**src/rtl/option_index_sched.sv**
```systemverilog
// Merges the case and nocase index buffers into one engine stream, lowest byte offset first.
// Optional tie statistics counter: OPT_SCHED_STATS_EN.
module option_index_sched #(
    parameter logic [10:0] TYPE_BASE  = 11'd0,
    parameter logic [10:0] OFFSET_ADJ = 11'd0
) (
    input  logic        clk,
    input  logic        rst,
    input  logic [21:0] a_dout,
    input  logic        a_empty,
    output logic        a_rd_en,
    input  logic [21:0] b_dout,
    input  logic        b_empty,
    output logic        b_rd_en,
    input  logic        eop,
    input  logic        out_ready,
    output logic        out_valid,
    output logic [10:0] out_index,
    output logic [10:0] out_offset,
    output logic        out_from_b,
    output logic        flush_done
`ifdef OPT_SCHED_STATS_EN
    ,
    output logic [15:0] stat_ties
`endif
);

    typedef enum logic {
        S_RUN,
        S_DRAIN
    } state_t;

    state_t      r_state;
    state_t      w_state_nxt;
    logic        r_rr;
    logic        r_vld_p1;
    logic [10:0] r_index_p1;
    logic [10:0] r_offset_p1;
    logic        r_from_b_p1;
    logic        r_flush_done;
    logic        w_flush_nxt;

    logic [10:0] w_a_off;
    logic [10:0] w_b_off;
    logic        w_slot_free;
    logic        w_a_wins;
    logic        w_pop_a;
    logic        w_pop_b;
    logic        w_pop;
    logic [21:0] w_sel;

    function automatic logic [10:0] f_sub_base(input logic [10:0] idx);
        return idx - TYPE_BASE;
    endfunction

    function automatic logic [10:0] f_add_adj(input logic [10:0] off);
        return off + OFFSET_ADJ;
    endfunction

    assign w_a_off     = a_dout[10:0];
    assign w_b_off     = b_dout[10:0];
    assign w_slot_free = !r_vld_p1 || out_ready;

    // Equal offsets fall back to the round-robin bit, which flips on every pop.
    always_comb begin
        w_a_wins = 1'b0;
        if (a_empty)
            w_a_wins = 1'b0;
        else if (b_empty)
            w_a_wins = 1'b1;
        else if (w_a_off != w_b_off)
            w_a_wins = (w_a_off < w_b_off);
        else
            w_a_wins = r_rr;
    end

    assign w_pop_a = w_slot_free && w_a_wins;
    assign w_pop_b = w_slot_free && !b_empty && !w_a_wins;
    assign w_pop   = w_pop_a || w_pop_b;
    assign w_sel   = w_pop_b ? b_dout : a_dout;
    assign a_rd_en = w_pop_a;
    assign b_rd_en = w_pop_b;

    always_comb begin
        w_state_nxt = r_state;
        w_flush_nxt = 1'b0;
        case (r_state)
            S_RUN: begin
                if (eop)
                    w_state_nxt = S_DRAIN;
            end
            S_DRAIN: begin
                if (a_empty && b_empty && w_slot_free) begin
                    w_flush_nxt = 1'b1;
                    w_state_nxt = S_RUN;
                end
            end
            default: w_state_nxt = S_RUN;
        endcase
    end

    // Stage p1: output register toward the engine
    always_ff @(posedge clk or posedge rst) begin
        if (rst) begin
            r_state      <= S_RUN;
            r_rr         <= 1'b0;
            r_flush_done <= 1'b0;
            r_vld_p1     <= 1'b0;
            r_index_p1   <= 11'd0;
            r_offset_p1  <= 11'd0;
            r_from_b_p1  <= 1'b0;
        end else begin
            r_state      <= w_state_nxt;
            r_flush_done <= w_flush_nxt;
            if (w_pop) begin
                r_vld_p1    <= 1'b1;
                r_index_p1  <= f_sub_base(w_sel[21:11]);
                r_offset_p1 <= f_add_adj(w_sel[10:0]);
                r_from_b_p1 <= w_pop_b;
                r_rr        <= ~r_rr;
            end else if (w_slot_free) begin
                r_vld_p1 <= 1'b0;
            end
        end
    end

`ifdef OPT_SCHED_STATS_EN
    logic [15:0] r_stat_ties;
    logic        w_tie;

    assign w_tie = !a_empty && !b_empty && (w_a_off == w_b_off);

    always_ff @(posedge clk or posedge rst) begin
        if (rst)
            r_stat_ties <= 16'd0;
        else if (w_pop && w_tie && (r_stat_ties != 16'hFFFF))
            r_stat_ties <= r_stat_ties + 16'd1;
    end

    assign stat_ties = r_stat_ties;
`endif

    assign out_valid  = r_vld_p1;
    assign out_index  = r_index_p1;
    assign out_offset = r_offset_p1;
    assign out_from_b = r_from_b_p1;
    assign flush_done = r_flush_done;

endmodule

```
**config.mk**
```make
export PLATFORM = asap7
export DESIGN_NAME = option_index_sched
export DESIGN_NICKNAME = d
export VERILOG_FILES = /design/src/rtl/option_index_sched.sv
export SDC_FILE = /design/constraint.sdc
export NUM_CORES = 1
export LEC_CHECK = 0
export BUFFER_PORTS_ARGS = -buffer_cell BUFx2_ASAP7_75t_R
export CAP_MARGIN = 25
export CORE_AREA = 1 1 8.3 8.5
export CORNER = BC
export DETAILED_ROUTE_END_ITERATION = 6
export DIE_AREA = 0 0 9.3 9.5
export GPL_ROUTABILITY_DRIVEN = 0
export PLACE_DENSITY = 0.78
export RECOVER_POWER = 50
export SLEW_MARGIN = 20
export SYNTH_ARGS = -nofsm -noshare
export SYNTH_HDL_FRONTEND = slang
export SYNTH_SLANG_ARGS = --single-unit
```
**constraint.sdc**
```tcl
# times in ps, capacitances in fF
create_clock -name clk -period 485 [get_ports clk]
set_input_delay 145.5 -clock clk [delete_from_list [all_inputs] [get_ports clk]]
set_output_delay 145.5 -clock clk [all_outputs]
set_load 5 [all_outputs]
```
==> flow_summary.toml, run 1 <==
[floorplan]
core_um2 = 52.8
std_cell_rows = 27
die_x_um = 9.30
die_y_um = 9.50
initial_core_util_pct = 48.0
ios = 77
die_area_um2 = 88.4

[pwr]
power_density_nw_per_um2 = 7470
ir_drop_v = 0.00178
p_total_mw = 0.254
p_leak_nw = 16.2

[hold_path]
worstHoldPathType = "flip-flop to flip-flop"

[global_route]
grtUsagem2_pct = 16.6
overflow = 0
grtUsagem4_pct = 3.35
grt_max_degree = 28
top_usage_layer = "M2"
first_global_vias = 1849
grt_use_m3_pct = 13.1
grt.total_usage_pct = 7.42
grt_pass1_wl_um = 834

[drt]
wire_per_inst_um = 1.59
num_vias = 1913
antenna_left = 0
wirelength_um = 527
wl_m2_um = 194
post_drt_via_cell_ratio = 5.76
drt_pass1_iterations = 3
first_iter_violations = 61
drt_drc_violations_left = 0
wl_m3_um = 236
wl_m4_um = 55

[clocking]
cts_setup_buffers = 0
cts_buffers = 3
clk_latency_ps = 38
cts_sinks = 27
cts_hold_buf = 0
clockBufferDepth = 2
cts_tree = "built"
path_clk_slew_ps = 36
ctsHtreeMaxLevel = 1
clock_tree.root_cell = "BUFx2"

[setup_path]
cp_data_arrival_time_ps = 334
end_kind = "output pin"
required_ps = 340
critical_path_class = "input pin to output pin"
crit_path_max_fanout = 2
worstSetupStartpointType = "input pin"

[cells_and_area]
diodes = 0
drive_above_1_share_pct = 47.1
fin_cells = 332
layout_commonest_cell = "BUFx2"
nNetsFinal = 329
fin_area_um2 = 34.1
fillers = 296
final_cell_mix = "BUFx2 (78), INVx1 (43), DFFASRHQNx1 (27), TIEHIx1 (27), NAND2x1 (25)"
seq_area_um2 = 10.2
syn_to_final_growth_pct = 34.6
final_core_util_pct = 64.6
multi_input_area_um2 = 12.5

[logic_synthesis]
ys_types = 27
syn_inst = 169
syn-cell-area_um2 = 25.3
ys_seq_elements = 27
yosysWarnings = 1
avgSynthCellArea_um2 = 0.150
synth_area_leaders = "DFFASRHQNx1 (40%), OA221x2 (20%), NAND2x1 (8.6%)"
seq_area_frac_synth_pct = 40.5
synth_top_area_share_pct = 40.5
synth_top_area_cell = "DFFASRHQNx1"

[placement]
numPortBuffers = 76
place_area_um2 = 33.7
dp_hpwl_um = 409
dp_cells = 328

[timing]
setup_viol = 0
report.final.hold_viol_count = 0
period_share_pct = 98.8
rsz0062_at_grt = "no"
fin_crit_ps = 479
drv_slew = 0
fin_tns_setup_ps = 0
finClkSkew_ps = 3.00
worstMarginPinSlew_ps = 187
fmax_mhz = 2090
relSlewSlack_pct = 41.5

[run_status]
status = "completed"

[job]
maxCapViolCount = 0
-- synthesized netlist by cell type, drive strengths merged --
master / n
AND2: 1
OAI21: 2
OA22: 1
AO32: 1
AO22: 1
TIEHI: 1
AOI21: 2
MAJ: 2
AO21: 9
OA221: 22
AND3: 2
DFFASRHQN: 27
INV: 43
OR4: 1
OR5: 1
NAND2: 25
XNOR2: 1
OR3: 3
XOR2: 10
OR2: 2
BUF: 7
NOR2: 3
AO221: 1
OA211: 1
-- path summary, 6_finish.rpt --
path                       slack, ps       start  cells past startpoint       endpoint
max in group asynchronous        311         rst                      2           r_rr
max                                6  b_dout[10]                      9        b_rd_en
min reg2reg                       42     r_state                      1        r_state
min in group asynchronous        142         rst                      2   out_index[5]
max reg2reg                      268   out_valid                      4  out_offset[0]
min                               42     r_state                      1        r_state
-- flip-flops by register name (all words and copies together) (netlist names) --
register	count
out_index	11
out_from_b	1
r_rr	1
out_offset	11
r_state	1
out_valid	1
flush_done	1
-- area by class of cell --
cell class | instances | area share (%)
multi-input combinational | 91 | 36.6
tie | 27 | 3.47
inverter | 43 | 5.52
timing repair buffer | 86 | 18.9
clock inverter | 1 | 0.257
clock buffer | 3 | 0.642
tap | 54 | 4.62
sequential | 27 | 30.1
-- power breakdown --
group	internal [mW]	leakage (nW)	switching, mW
registers	0.0940	3.30	0.0103
clock network	0.0101	0.196	0.0273
logic	0.0518	12.7	0.0609
total	0.156	16.2	0.0986
-- through the flow --
step	hold slack, ps	worst slack (ps)
3_3_place_gp	40.7	4.30
4_1_cts	41.7	1.07
5_1_grt	42.7	0.745
2_1_floorplan	39.6	0.385
6_report	42.0	5.85
3_5_place_dp	41.1	1.61
-- logic make-up after synthesis --
| family | Yosys count | synth area share, % |
|---|---|---|
| other | 1 | 0.173 |
| XOR/XNOR | 11 | 6.97 |
| AO/OA/AOI/OAI | 40 | 27.8 |
| flip-flops | 27 | 40.5 |
| AND/OR/NAND/NOR | 38 | 13.4 |
| adder cells (fa/ha/maj) | 2 | 1.04 |
| buffers and inverters | 50 | 10.1 |
-- worst max-delay path: stages --
cell    delay, ps
BUFx2          12
XOR2x2         19
OR4x1          30
OR5x1          34
AO21x1         18
AO32x1         25
OR3x2          26
INVx1           7
BUFx3          16
-- metal layers --
| metal | part of all wire, % | vias up |
|---|---|---|
| M5 | 7.6 | 0 |
| M3 | 45 | 146 |
| M7 | 0 | - |
| M2 | 37 | 972 |
| M4 | 10 | 46 |
| M6 | 0 | 0 |
| M1 | - | 749 |
-- what timing repair did --
item	4_1_cts	5_1_grt
endpoints found under the hold margin	0	0
setup endpoints to repair	0	1
gates resized for setup	0	1
(Power assumes the default switching activity.)
==> run 2, diff against run 1 <==
--- a/config.mk
+++ b/config.mk
@@ -5,14 +5,14 @@
 export SDC_FILE = /design/constraint.sdc
 export NUM_CORES = 1
 export LEC_CHECK = 0
-export BUFFER_PORTS_ARGS = -buffer_cell BUFx2_ASAP7_75t_R
 export CAP_MARGIN = 25
-export CORE_AREA = 1 1 8.3 8.5
+export CORE_AREA = 1 1 7.9 8.1
 export CORNER = BC
 export DETAILED_ROUTE_END_ITERATION = 6
-export DIE_AREA = 0 0 9.3 9.5
+export DIE_AREA = 0 0 8.9 9.1
+export DONT_BUFFER_PORTS = 1
 export GPL_ROUTABILITY_DRIVEN = 0
-export PLACE_DENSITY = 0.78
+export PLACE_DENSITY = 0.71
 export RECOVER_POWER = 50
 export SLEW_MARGIN = 20
 export SYNTH_ARGS = -nofsm -noshare
==> flow_summary.toml, run 2 (synthesized netlist as in run 1, its figures left out) <==
[timing]
fin_crit_ps = 469
drv_slew = 0
period_share_pct = 96.8
worstMarginPinSlew_ps = 180
rsz0062_at_grt = "no"
finClkSkew_ps = 4.93
timing.final.ws_setup_ps = 15.7
fmax_mhz = 2130
fin_tns_setup_ps = 0
setup_viol = 0
report.final.hold_viol_count = 0
relSlewSlack_pct = 43.9

[drt]
drt_pass1_iterations = 4
wl_m4_um = 62
wl_m3_um = 237
num_vias = 1649
drt_drc_violations_left = 0
first_iter_violations = 13
wirelength_um = 502
post_drt_via_cell_ratio = 6.65
wl_m2_um = 151
antenna_left = 0
dr.max_layer_used = "M5"
wire_per_inst_um = 2.02

[clocking]
cts_setup_buffers = 0
clk_latency_ps = 40
cts_buffers = 3
path_clk_slew_ps = 38
clock_tree.root_cell = "BUFx2"
ctsHtreeMaxLevel = 1
cts_tree = "built"
cts.repair.resized = 0
cts_sinks = 27
clockBufferDepth = 2
cts_hold_buf = 0

[cells_and_area]
syn_to_final_growth_pct = 10.4
nNetsFinal = 247
drive_above_1_share_pct = 25.0
diodes = 0
seq_area_um2 = 10.2
final_cell_mix = "INVx1 (43), DFFASRHQNx1 (27), TIEHIx1 (27)"
fillers = 264
multi_input_area_um2 = 12.5
layout_commonest_cell = "INVx1"

[floorplan]
initial_core_util_pct = 52.5
die_x_um = 8.90
ios = 77
die_area_um2 = 81.0
core_um2 = 48.1
die_y_um = 9.10
std_cell_rows = 26

[setup_path]
crit_slowest_cell = "OR5x1"
path_buf_inv = 2
critical_path_class = "input pin to output pin"
worstSetupStartpointType = "input pin"
crit_path_cell_trace = "XOR2x2 > OR4x1 > OR5x1 > AO21x1 > AO32x1 > OR3x2 > INVx1 > BUFx3"
end_kind = "output pin"
crit_family = "simple AND/OR/NAND/NOR gates"
crit_path_max_fanout = 3
worst_path_largest_cell_delay_ps = 38
required_ps = 340
cp_data_arrival_time_ps = 324

[placement]
dp_slack_ps = 16.5
numPortBuffers = 0
dp_hpwl_um = 398

[pwr]
ir_drop_v = 0.00181
power_density_nw_per_um2 = 8140
p_leak_nw = 12.2

[run_status]
status = "completed"

[hold_path]
worstHoldPathType = "flip-flop to flip-flop"

[global_route]
grt.total_usage_pct = 7.65
first_global_vias = 1657
grt_max_degree = 28
grt_pass1_wl_um = 765
overflow = 0

[job]
maxCapViolCount = 0
run 2: cell types whose count changed in the layout (fill, tap and decap cells not counted), sizes merged:
cell	before	now
BUF	89	7
run 2: area by class of cell:
cell class	count	share of cell area (%)
clock buffer	3	0.783
clock inverter	1	0.365
inverter	43	6.73
multi-input combinational	91	44.6
sequential	27	36.6
tap	52	5.43
tie	27	4.23
timing repair buffer	4	1.25
run 2: final timing paths:
check / slack (ps) / startpoint / cells past startpoint / end
min in group asynchronous: 129 / rst / 1 / out_offset[9]
worst max register to register: 268 / out_valid / 3 / r_rr
max in group asynchronous: 326 / rst / 1 / out_offset[4]
worst max-delay path: 16 / b_dout[10] / 8 / b_rd_en
worst min register to register: 41 / r_state / 1 / r_state
worst min-delay path: 41 / r_state / 1 / r_state
run 2: per-layer routing:
layer  vias to the layer above  GRT usage [%]
M7                           -              0
M6                           0              0
M5                           0           4.32
M4                          53           3.70
M3                         139           15.8
M2                         872           13.7
M1                         585              -
run 2: power by group:
part | internal, mW | total (mW) | switching, mW
Clock | 0.0106 | 0.0386 | 0.0280
Sequential | 0.0940 | 0.105 | 0.0106
Combinational | 0.0331 | 0.0842 | 0.0511
Total | 0.138 | 0.227 | 0.0898
run 2: stage by stage:
stage	hold slack, ps	cell area [µm²]	power (mW)	instances	util (%)
6_report	41.4	27.9	0.227	248	58.0
5_1_grt	42.4	27.9	0.234	248	58.0
4_1_cts	41.7	27.9	0.229	248	58.0
3_5_place_dp	41.2	27.6	0.192	244	57.4
3_3_place_gp	40.9	27.6	0.191	244	57.4
2_1_floorplan	39.6	26.4	0.186	195	-
==> run 3, diff against run 2 <==
--- a/config.mk
+++ b/config.mk
@@ -12,6 +12,7 @@
 export DIE_AREA = 0 0 8.9 9.1
 export DONT_BUFFER_PORTS = 1
 export GPL_ROUTABILITY_DRIVEN = 0
+export MAX_ROUTING_LAYER = M5
 export PLACE_DENSITY = 0.71
 export RECOVER_POWER = 50
 export SLEW_MARGIN = 20
==> flow_summary.toml, run 3 (synthesized netlist as in run 1, its figures left out) <==
[run_status]
status = "completed"

[clocking]
clock_tree.root_cell = "BUFx2"
cts_tree = "built"
clockBufferDepth = 2
cts_sinks = 27
clk_latency_ps = 39
cts_hold_buf = 0
cts.repair.resized = 0
cts_setup_buffers = 0
cts_buffers = 3
path_clk_slew_ps = 37
ctsHtreeMaxLevel = 1

[setup_path]
worstSetupStartpoint = "b_dout[10]"
worst_path_largest_cell_delay_ps = 38
path_depth = 8
end_kind = "output pin"
r2r-start = "out_valid"
ff2ff_path_depth = 3
cp_data_arrival_time_ps = 324
r2r_slack_ps = 267
critical_path_class = "input pin to output pin"
path_buf_inv = 2
crit_family = "simple AND/OR/NAND/NOR gates"
required_ps = 340
crit_path_max_fanout = 3
r2r-end = "r_rr"
crit_slowest_cell = "OR5x1"
crit_path_cell_trace = "XOR2x2 > OR4x1 > OR5x1 > AO21x1 > AO32x1 > OR3x2 > INVx1 > BUFx3"
worstSetupStartpointType = "input pin"
endpoint = "b_rd_en"

[drt]
wire_per_inst_um = 2.00
drt_drc_violations_left = 0
first_iter_violations = 20
wl_m4_um = 55
antenna_left = 0
post_drt_via_cell_ratio = 6.61
wl_m2_um = 160
wirelength_um = 497
wl_m3_um = 227
drt_pass1_iterations = 4
num_vias = 1639

[timing]
setup_viol = 0
rsz0062_at_grt = "no"
report.final.hold_viol_count = 0
drv_slew = 0
fmax_mhz = 2130
timing.final.ws_setup_ps = 15.0
worstMarginPinSlew_ps = 186
finClkSkew_ps = 3.25
fin_crit_ps = 470
relSlewSlack_pct = 42.0
fin_hold_ws_ps = 41.6
period_share_pct = 96.9
fin_tns_setup_ps = 0

[cells_and_area]
nNetsFinal = 247
final_cell_mix = "INVx1 (43), DFFASRHQNx1 (27), TIEHIx1 (27)"
fin_area_um2 = 27.9
diodes = 0
layout_commonest_cell = "INVx1"
syn_to_final_growth_pct = 10.4
drive_above_1_share_pct = 25.0

[pwr]
p_int_mw = 0.138
clkPwrFrac_pct = 17.0
p_leak_nw = 12.2
switchingPower_mw = 0.0897
power.share.sequential_pct = 46.0
ir_drop_v = 0.00161
combPwrFrac_pct = 37.1
power_density_nw_per_um2 = 8140
switching_share_pct = 39.5

[global_route]
grt_pass1_wl_um = 748
overflow = 0
grt.total_usage_pct = 9.75
grt_max_degree = 28
first_global_vias = 1650

[placement]
dp_hpwl_um = 392
dp_slack_ps = 15.9
place_area_um2 = 27.6
numPortBuffers = 0

[hold_path]
worstHoldPathType = "flip-flop to flip-flop"

[floorplan]
die_x_um = 8.90
std_cell_rows = 26
initial_core_util_pct = 52.5
die_y_um = 9.10
core_um2 = 48.1
ios = 77
die_area_um2 = 81.0

[job]
maxCapViolCount = 0
-- run 3: how the worst min path moves through the flow --
stage                     startpoint       to  cells after the start
after floorplan              r_state  r_state                      1
after global placement       r_state  r_state                      1
after detailed placement     r_state  r_state                      1
after CTS                    r_state  r_state                      1
after global routing         r_state  r_state                      1
final                        r_state  r_state                      1
-- run 3: power groups by stage --
stage / Clock (mW) / Combinational, mW / Sequential, mW
CTS: 0.0400 / 0.0849 / 0.105
detailed placement: 0 / 0.0847 / 0.107
finish: 0.0386 / 0.0843 / 0.105
global route: 0.0411 / 0.0874 / 0.106
global placement: 0 / 0.0840 / 0.107
floorplan: 0 / 0.0799 / 0.106
-- run 3: stage by stage --
stage	utilization, %	instances	power [mW]
after floorplan	-	195	0.186
after global placement	57.4	244	0.191
after detailed placement	57.4	244	0.192
after CTS	58.0	248	0.230
after global routing	58.0	248	0.234
final	58.0	248	0.227
-- run 3: area by class of cell --
cell class                 instances  area, µm²
clock buffer                       3      0.219
clock inverter                     1      0.102
fill                             274       20.2
inverter                          43       1.88
multi-input combinational         91       12.5
sequential                        27       10.2
tap                               52       1.52
tie                               27       1.18
timing repair buffer               4      0.350
-- run 3: per-layer routing --
metal	global-route usage, %	part of all wire [%]
M6	-	0
M5	5.09	11
M3	14.9	46
M7	-	0
M4	3.44	11
M2	13.5	32
-- run 3: worst register-to-register path: stages (launching register included) --
cell and delay, ps:
DFFASRHQNx1 53, NOR2x1 13, AO21x1 85, XOR2x2 55
